<file path="src/rtl/uart_word_loader.sv">
// uart_word_loader: packs UART bytes into little-endian words
// and fills a program memory, in free-running or framed mode.
module uart_word_loader #(
  parameter int WORDS      = 24,
  parameter int WORD_BYTES = 2,
  parameter int FRAMED     = 0,
  parameter int ADDR_BITS  = $clog2(WORDS),
  parameter int CNT_BITS   = $clog2(WORDS + 1)
) (
  input  logic                    clk,
  input  logic                    reset,
  input  logic [7:0]              rx_data_i,
  input  logic                    rx_ready_i,
  output logic                    rx_ack_o,
  output logic                    mem_we_o,
  output logic [ADDR_BITS-1:0]    mem_addr_o,
  output logic [8*WORD_BYTES-1:0] mem_data_o,
  output logic                    busy_o,
  output logic                    done_o,
  output logic                    error_o,
  output logic [CNT_BITS-1:0]     words_loaded_o
);

  localparam int LANE_BITS = (WORD_BYTES > 1) ? $clog2(WORD_BYTES) : 1;
  localparam int DW        = 8 * WORD_BYTES;

  typedef enum logic [2:0] {
    S_LEN,
    S_DATA,
    S_CSUM,
    S_DONE,
    S_ERR
  } state_t;

  state_t                 state;
  state_t                 state_next;
  logic [LANE_BITS-1:0]   lane;
  logic [DW-1:0]          word_buf;
  logic [DW-1:0]          word_next;
  logic [7:0]             len;
  logic [7:0]             csum;
  logic [7:0]             fcnt;
  logic                   done_q;
  logic                   accept;
  logic                   data_en;
  logic                   last_lane;
  logic                   wr_fire;
  logic [ADDR_BITS-1:0]   addr_inc;
  logic [ADDR_BITS-1:0]   waddr;

  assign accept    = rx_ready_i && rx_ack_o;
  assign data_en   = accept && (FRAMED == 0 || state == S_DATA);
  assign last_lane = (lane == LANE_BITS'(WORD_BYTES - 1));
  assign wr_fire   = data_en && last_lane;
  assign addr_inc  = (mem_addr_o == ADDR_BITS'(WORDS - 1)) ?
                     '0 : mem_addr_o + 1'b1;
  // The address of the next write already accounts for a write
  // in flight this cycle, so back-to-back writes stay in order.
  assign waddr     = mem_we_o ? addr_inc : mem_addr_o;

  assign rx_ack_o = (FRAMED == 0) ||
                    (state inside {S_LEN, S_DATA, S_CSUM});
  assign busy_o   = (lane != '0) ||
                    (FRAMED != 0 && state inside {S_DATA, S_CSUM});
  assign done_o   = (FRAMED != 0) ? (state == S_DONE) : done_q;
  assign error_o  = (FRAMED != 0) && (state == S_ERR);

  // Merge the incoming byte into its lane of the word being built.
  always_comb begin
    word_next = word_buf;
    word_next[8*int'(lane) +: 8] = rx_data_i;
  end

  // Frame sequencing: length header, payload words, checksum byte.
  always_comb begin
    state_next = state;
    if (FRAMED != 0) begin
      unique case (state)
        S_LEN: begin
          if (accept) begin
            if (rx_data_i == 8'd0 || 32'(rx_data_i) > 32'(WORDS))
              state_next = S_ERR;
            else
              state_next = S_DATA;
          end
        end
        S_DATA: begin
          if (wr_fire && (fcnt + 8'd1 == len))
            state_next = S_CSUM;
        end
        S_CSUM: begin
          if (accept) begin
            if (8'(csum + rx_data_i) == 8'd0)
              state_next = S_DONE;
            else
              state_next = S_ERR;
          end
        end
        default: state_next = state;
      endcase
    end
  end

  // State, word assembly, write port and counters.
  always_ff @(posedge clk) begin
    if (reset) begin
      state          <= S_LEN;
      lane           <= '0;
      word_buf       <= '0;
      len            <= '0;
      csum           <= '0;
      fcnt           <= '0;
      done_q         <= 1'b0;
      mem_we_o       <= 1'b0;
      mem_addr_o     <= '0;
      mem_data_o     <= '0;
      words_loaded_o <= '0;
    end else begin
      state      <= state_next;
      mem_we_o   <= wr_fire;
      mem_addr_o <= waddr;
      done_q     <= (FRAMED == 0) && wr_fire &&
                    (waddr == ADDR_BITS'(WORDS - 1));
      if (data_en) begin
        csum <= csum + rx_data_i;
        if (last_lane) begin
          lane       <= '0;
          mem_data_o <= word_next;
          fcnt       <= fcnt + 8'd1;
          if (words_loaded_o != CNT_BITS'(WORDS))
            words_loaded_o <= words_loaded_o + 1'b1;
        end else begin
          lane     <= lane + 1'b1;
          word_buf <= word_next;
        end
      end
      if (FRAMED != 0 && state == S_LEN && accept) begin
        len  <= rx_data_i;
        csum <= rx_data_i;
        fcnt <= '0;
      end
    end
  end

endmodule
</file>
<file path="config.mk">
export PLATFORM = ihp-sg13g2
export DESIGN_NAME = uart_word_loader
export DESIGN_NICKNAME = d
export VERILOG_FILES = /design/src/rtl/uart_word_loader.sv
export SDC_FILE = /design/constraint.sdc
export NUM_CORES = 1
export LEC_CHECK = 0
export BUFFER_PORTS_ARGS = -buffer_cell sg13g2_buf_4
export CAP_MARGIN = 20
export CORE_MARGIN = 20
export CORE_UTILIZATION = 56
export CTS_CLUSTER_SIZE = 7
export DETAILED_ROUTE_END_ITERATION = 12
export GPL_ROUTABILITY_DRIVEN = 0
export MAX_ROUTING_LAYER = Metal4
export PLACE_DENSITY = 0.92
export SLEW_MARGIN = 20
export SYNTH_ARGS = -nofsm -noshare
export SYNTH_HDL_FRONTEND = slang
export SYNTH_SLANG_ARGS = --single-unit
</file>
<file path="constraint.sdc">
create_clock -name clk -period 1.3 [get_ports clk]
set_input_delay 0 -clock clk [delete_from_list [all_inputs] [get_ports clk]]
set_output_delay 0 -clock clk [all_outputs]
set_load 0.005 [all_outputs]
</file>
==> impl_metrics.csv, run 1 <==
group,metric,value,unit
run_status,outcome,"complete, no violations",
clock_tree,cts_tree,"built",
clock_tree,max-clock-path-buffers,2,
hold_path,hold_depth,3,
floorplanning,start_util,60.0,%
floorplanning,num_io_pins,42,
critical_path,crit_chain,"buf_1 > nand2b_1 > buf_1 > nand2_1 > a21oi_1",
power_and_ir_drop,ir_drop,4.43,mV
power_and_ir_drop,leakagePower,82.3,nW
logic_synthesis,muxShareOfSynthArea,0,%
detailed_routing,route.metal3.wl,2.17,mm
global_routing,grt_overflow_total,0,
sta,max_slew.worst_pin.slew,0.280,ns
critical_path,cp.required,1.39,ns
global_routing,antenna_found_initial,0,
global_routing,grt_pass1_wl,9.03,mm
final_layout,num_antenna_cells,0,
logic_synthesis,ys_seq_elements,37,
critical_path,worst_r2r_endpoint,"word_buf[5]$_SDFFE_PP0P_",
critical_path,critPathArrivalTime,1.04,ns
logic_synthesis,ys.warnings.count,1,
clock_tree,cts-root-buf,"buf_4",
sta,hold_ws,0.293,ns
clock_tree,clk_pin_slew_worst_paths,0.04,ns
floorplanning,rows,18,
clock_tree,cts_sinks,37,
logic_synthesis,synth_simple_gate_area_share,21.3,%
critical_path,rr_startpoint,"busy_o$_SDFFE_PP0P_",
critical_path,end_kind,"register",
final_layout,layout.nets,275,
sta,hold_violations,0,
logic_synthesis,seq_area_frac_synth,61.2,%
final_layout,multi_input_area,0.00101,sq mm
critical_path,cp_max_fo,8,
detailed_routing,totalWireLength,5.65,mm
sta,rsz0062_at_grt,"false",
critical_path,crit_start,"busy_o$_SDFFE_PP0P_",
logic_synthesis,synth_xor_area_share,2.45,%
logic_synthesis,syn_avg_cell_area,17.6,sq um
logic_synthesis,synthCells,168,
power_and_ir_drop,power_density,550,mW/mm^2
detailed_routing,remaining_drc_errors,0,
final_layout,regArea,0.00181,sq mm
clock_tree,h-tree-depth,3,
logic_synthesis,synth-main-ff-cell,"dfrbpq_1",
floorplanning,die_w,113,um
sta,maxSlewHeadroom,88.8,%
sta,max_freq,1050,MHz
final_layout,areaGrowthSynthToFinish,37.2,%
sta,drv_fanout,0,
final_layout,drive_gt1_share,18.9,%
final_layout,n_fill_cell,192,
sta,final_max_slew_viol_count,0,
detailed_routing,wirelength_metal2,3.28,mm
logic_synthesis,ys_types,24,
critical_path,r2r_slack,0.35,ns
critical_path,path_class,"reg -> reg",
placed_design,port_buffers,39,
logic_synthesis,synth-compound-area-share,10.2,%
floorplanning,die-area,0.0127,sq mm
global_routing,grt_pass1_vias,1411,
clock_tree,postCtsResizedCells,0,
detailed_routing,drtIter0Drc,62,
critical_path,cpMaxStageDelayCell,"dfrbpq_1",
critical_path,r2r_cells,5,
detailed_routing,via_per_inst,5.16,
critical_path,critPathBufInv,2,
hold_path,hp-class,"in -> reg",
critical_path,cpMostUsedCell,"buf_1",
placed_design,hpwl,4.38,mm
floorplanning,die_h,113,um
logic_synthesis,synth_comb_area_leader,"simple AND/OR/NAND/NOR gates",
critical_path,crit_cells,5,
sta,fin_setup_tns,0,ns
clock_tree,cts_buffers,9,
global_routing,grt_max_degree,9,
sta,finClkSkew,0.00188,ns
job,maxCapViolCount,0,
floorplanning,nWellTaps,0,
logic_synthesis,netlist_area,0.00296,sq mm
global_routing,grtUsageTotal,9.29,%
floorplanning,core_area,0.00493,sq mm
detailed_routing,wl_per_cell,21.3,um
sta,finalCritPeriodShare,73.0,%
critical_path,max_stage_delay,0.23,ns
clock_tree,clkLatencyLatePin,0.22,ns
detailed_routing,wl_metal4,191,um
detailed_routing,dr.pass1.iters,4,
critical_path,path_delay_family,"buffers and inverters",
detailed_routing,ant_nets,0,
detailed_routing,vias,1367,
critical_path,start_kind,"register",
sta,setup_viol_count_final,0,
sta,fin_crit,0.949,ns
critical_path,setup.worst_path.end,"word_buf[5]$_SDFFE_PP0P_",
-- cell type report --
type | instances | area share, %
clock buffers | 9 | 3.22
clock inverters | 3 | 0.402
inverters | 1 | 0.134
multi-input cells | 116 | 24.7
flip-flops and latches | 37 | 44.6
tie cells | 39 | 6.97
repair buffers | 60 | 19.9
-- per-layer routing --
metal | share of wire (%) | up-vias | global-route usage, %
Metal5 | 0 | - | -
Metal4 | 3.4 | 0 | 0
Metal2 | 58 | 604 | 19.4
Metal3 | 38 | 32 | 8.71
Metal1 | - | 731 | -
-- logic make-up after synthesis --
logic type | after synthesis
and+or+nand+nor | 78
other | 2
buffers and inverters | 13
AOI/OAI and AO/OA | 33
DFF | 37
xor gates and xnor gates | 5
-- sequential cells by signal (all words and copies together), names as in the netlist --
name            flops
mem_addr_o          5
mem_data_o         16
word_buf            8
words_loaded_o      5
busy_o              1
mem_we_o            1
done_o              1
-- how the worst min path moves through the flow --
stage            startpoint                           to  slack, ns
2_1_floorplan  rx_data_i[5]  mem_data_o[13]$_SDFFE_PP0P_       0.11
3_3_place_gp          reset     mem_addr_o[0]$_SDFF_PP0_       0.15
5_1_grt               reset     mem_addr_o[2]$_SDFF_PP0_       0.29
3_5_place_dp          reset     mem_addr_o[0]$_SDFF_PP0_       0.16
4_1_cts               reset     mem_addr_o[0]$_SDFF_PP0_       0.29
6_report              reset     mem_addr_o[0]$_SDFF_PP0_       0.29
-- Yosys cell counts (2+ instances only) --
library cell	instances	area share (%)
nand2b_1	3	0.92
buf_8	2	1.6
nand3_1	2	0.61
nor2b_1	4	1.2
or3_1	3	1.3
buf_2	2	0.61
nand2_1	53	13
a21oi_1	30	9.2
buf_1	8	2.0
nor2_1	5	1.2
o21ai_1	2	0.61
nand4_1	3	1.1
dfrbpq_1	37	61
xor2_1	4	2.0
-- power by group --
group	total [mW]	switching [mW]	internal, mW
clock network	0.505	0.245	0.260
logic	0.139	0.0705	0.0680
registers	1.59	0.0143	1.58
-- worst register-to-register path: stages, from the launching register on --
cell and delay (ns):
dfrbpq_1 0.23, buf_1 0.14, nand2b_1 0.10, buf_1 0.17, nand2_1 0.09, a21oi_1 0.09
-- stage by stage --
step / std cells / total power, mW / utilization (%) / setup slack, ns / cell area (sq um)
after floorplan: 205 / 1.67 / - / 0.461 / 3230
after detailed placement: 243 / 1.72 / 76.1 / 0.360 / 3750
after global routing: 265 / 2.31 / 82.4 / 0.268 / 4060
after CTS: 265 / 2.24 / 82.4 / 0.350 / 4060
final: 265 / 2.23 / 82.4 / 0.351 / 4060
after global placement: 243 / 1.72 / 76.1 / 0.418 / 3750
-- layout by cell type (no fill, tap or decap) --
cell and count:
nor4_1 1, nand3b_1 1, a21oi_1 30, nand4_1 3, xor2_1 4, tiehi 38
nand2b_1 3, tielo 1, or3_1 3, nor2b_2 1, o21ai_1 2, dlygate4sd3_1 10
buf_4 48, nand2_2 1, nor2_1 5, buf_1 11, nand3_1 2, inv_1 4
xnor2_1 1, nor2b_1 4, and2_1 1, nand2_1 53, a21o_1 1, dfrbpq_1 37
-- timing repair --
| action | CTS | global route |
|---|---|---|
| setup buffers | 0 | 0 |
| hold buffers | 10 | 0 |
| setup endpoints to repair | 0 | 0 |
| hold endpoints to repair | 20 | 0 |
Power figures use the tool's default switching activity.
==> run 2, diff against run 1 <==
Settings changed: CORE_UTILIZATION 56 to 47, PLACE_DENSITY 0.92 to 0.83.
Clock period 1.3 ns to 0.8 ns, I/O delays scaled along.
==> impl_metrics.csv, run 2 (synthesized netlist as in run 1, its figures left out) <==
group,metric,value,unit
run_status,outcome,"complete, no violations",
final_layout,largest_reg_flops,16,
critical_path,start_kind,"register",
critical_path,rr_startpoint,"busy_o$_SDFFE_PP0P_",
sta,drv_fanout,0,
global_routing,antenna_found_initial,0,
final_layout,fin_area,0.00431,sq mm
clock_tree,cts_sinks,37,
clock_tree,cts-root-buf,"buf_4",
placed_design,place_area,0.00384,sq mm
clock_tree,h-tree-depth,3,
critical_path,cp_max_fo,8,
clock_tree,cts_buffers,9,
floorplanning,core_area,0.00599,sq mm
detailed_routing,wl_per_cell,20.7,um
floorplanning,die-area,0.0143,sq mm
critical_path,path_class,"reg -> reg",
final_layout,layout_commonest_cell,"nand2_1",
final_layout,num_antenna_cells,0,
detailed_routing,route.metal3.wl,2.37,mm
sta,max_slew.worst_pin.slew,0.180,ns
global_routing,grt_pass1_vias,1419,
critical_path,worst_r2r_endpoint,"mem_data_o[3]$_SDFFE_PP0P_",
job,maxCapViolCount,0,
hold_path,hp-class,"in -> reg",
final_layout,layout.nets,294,
detailed_routing,wl_metal4,112,um
floorplanning,start_util,49.5,%
global_routing,grtUsageTotal,8.11,%
final_layout,drive_gt1_share,25.0,%
detailed_routing,wirelength_metal2,3.40,mm
sta,fin_crit,0.791,ns
sta,setup_viol_count_final,0,
floorplanning,die_h,119,um
detailed_routing,totalWireLength,5.88,mm
critical_path,cp.required,0.90,ns
sta,maxSlewHeadroom,92.8,%
detailed_routing,drtIter0Drc,35,
final_layout,multi_input_area,0.00103,sq mm
sta,final_max_slew_viol_count,0,
global_routing,grt_pass1_wl,8.96,mm
clock_tree,max-clock-path-buffers,2,
power_and_ir_drop,ir_drop,5.47,mV
final_layout,layout_common_cells,"nand2_1 (53), buf_4 (48), tiehi (38)",
final_layout,regArea,0.00182,sq mm
detailed_routing,dr.pass1.iters,4,
final_layout,top_register,"mem_data_o",
global_routing,grt_max_degree,9,
sta,rsz0062_at_grt,"true",
critical_path,r2r_cells,5,
floorplanning,nWellTaps,0,
final_layout,areaGrowthSynthToFinish,45.5,%
sta,hold_violations,0,
floorplanning,die_w,119,um
final_layout,final_core_util,71.9,%
placed_design,port_buffers,39,
critical_path,r2r_slack,0.009,ns
critical_path,end_kind,"register",
power_and_ir_drop,power_density,857,mW/mm^2
sta,finalCritPeriodShare,98.9,%
detailed_routing,via_per_inst,5.00,
hold_path,min_from,"reset",
hold_path,hold_end,"mem_data_o[2]$_SDFFE_PP0P_",
detailed_routing,vias,1419,
clock_tree,clk_pin_slew_worst_paths,0.04,ns
detailed_routing,remaining_drc_errors,0,
critical_path,crit_start,"busy_o$_SDFFE_PP0P_",
hold_path,hold_depth,3,
clock_tree,clkLatencyLatePin,0.22,ns
power_and_ir_drop,leakagePower,134,nW
sta,max_freq,1260,MHz
sta,finClkSkew,0.00474,ns
global_routing,grt_overflow_total,0,
final_layout,top_regs,"mem_data_o (16), word_buf (8)",
detailed_routing,ant_nets,0,
final_layout,n_fill_cell,268,
floorplanning,num_io_pins,42,
floorplanning,rows,20,
clock_tree,cts_tree,"built",
placed_design,hpwl,4.25,mm
critical_path,critPathArrivalTime,0.89,ns
-- run 2: changes by cell type in the layout (fill, tap and decap cells not counted), sizes merged --
| cell | change |
|---|---|
| buf | +20 |
| dlygate4sd3 | -1 |
-- run 2: worst max-delay path, stage by stage, from the launching register on --
cell and delay (ns):
dfrbpq_2 0.20, buf_2 0.10, nand2_2 0.12, buf_8 0.12
nand2_1 0.06, a21oi_2 0.06
-- run 2: where the power goes --
group	internal (mW)	total, mW	switching (mW)
Clock	0.423	0.847	0.424
Combinational	0.137	0.262	0.124
Sequential	2.57	2.58	0.0197
-- run 2: final cells by class --
| class | count | share of cell area [%] |
|---|---|---|
| tie cells | 39 | 6.57 |
| clock buffers | 9 | 3.03 |
| flip-flops and latches | 37 | 42.3 |
| repair buffers | 79 | 23.6 |
| clock inverters | 3 | 0.379 |
| inverters | 1 | 0.126 |
| multi-input cells | 116 | 24.0 |
-- run 2: worst max-delay path by stage --
stage / cells past startpoint / to
3_5_place_dp: 3 / mem_addr_o[3]$_SDFF_PP0_
6_report: 5 / mem_data_o[3]$_SDFFE_PP0P_
2_1_floorplan: 4 / words_loaded_o[3]$_SDFFE_PP0P_
3_3_place_gp: 4 / words_loaded_o[3]$_SDFFE_PP0P_
4_1_cts: 3 / mem_addr_o[3]$_SDFF_PP0_
5_1_grt: 5 / mem_addr_o[3]$_SDFF_PP0_
-- run 2: per-stage QoR --
step / hold slack [ns] / power (mW) / instances / setup TNS (ns) / setup WS [ns]
5_1_grt: 0.0273 / 3.80 / 284 / -0.221 / -0.0350
3_5_place_dp: 0.174 / 2.82 / 251 / -0.000449 / -0.000449
4_1_cts: 0.0201 / 3.68 / 272 / -0.00456 / -0.00456
3_3_place_gp: 0.168 / 2.81 / 251 / 0 / 0.0212
6_report: 0.0227 / 3.69 / 284 / 0 / 0.00909
2_1_floorplan: 0.106 / 2.72 / 205 / -0.0342 / -0.0235
-- run 2: what timing repair did --
item                                    4_1_cts  5_1_grt
setup buffers                                 0       12
hold buffers                                  9        0
hold endpoints to repair                     18        0
gates resized for setup                       2       18
cloned                                        0        0
endpoints found under the setup margin        5       27
pin swaps                                     2        6
-- run 2: layer usage --
metal | vias to the layer above | GRT usage, % | part of all wire, %
Metal1 | 770 | - | -
Metal5 | - | - | 0
Metal4 | 0 | 0 | 1.9
Metal2 | 631 | 16.4 | 58
Metal3 | 18 | 7.95 | 40
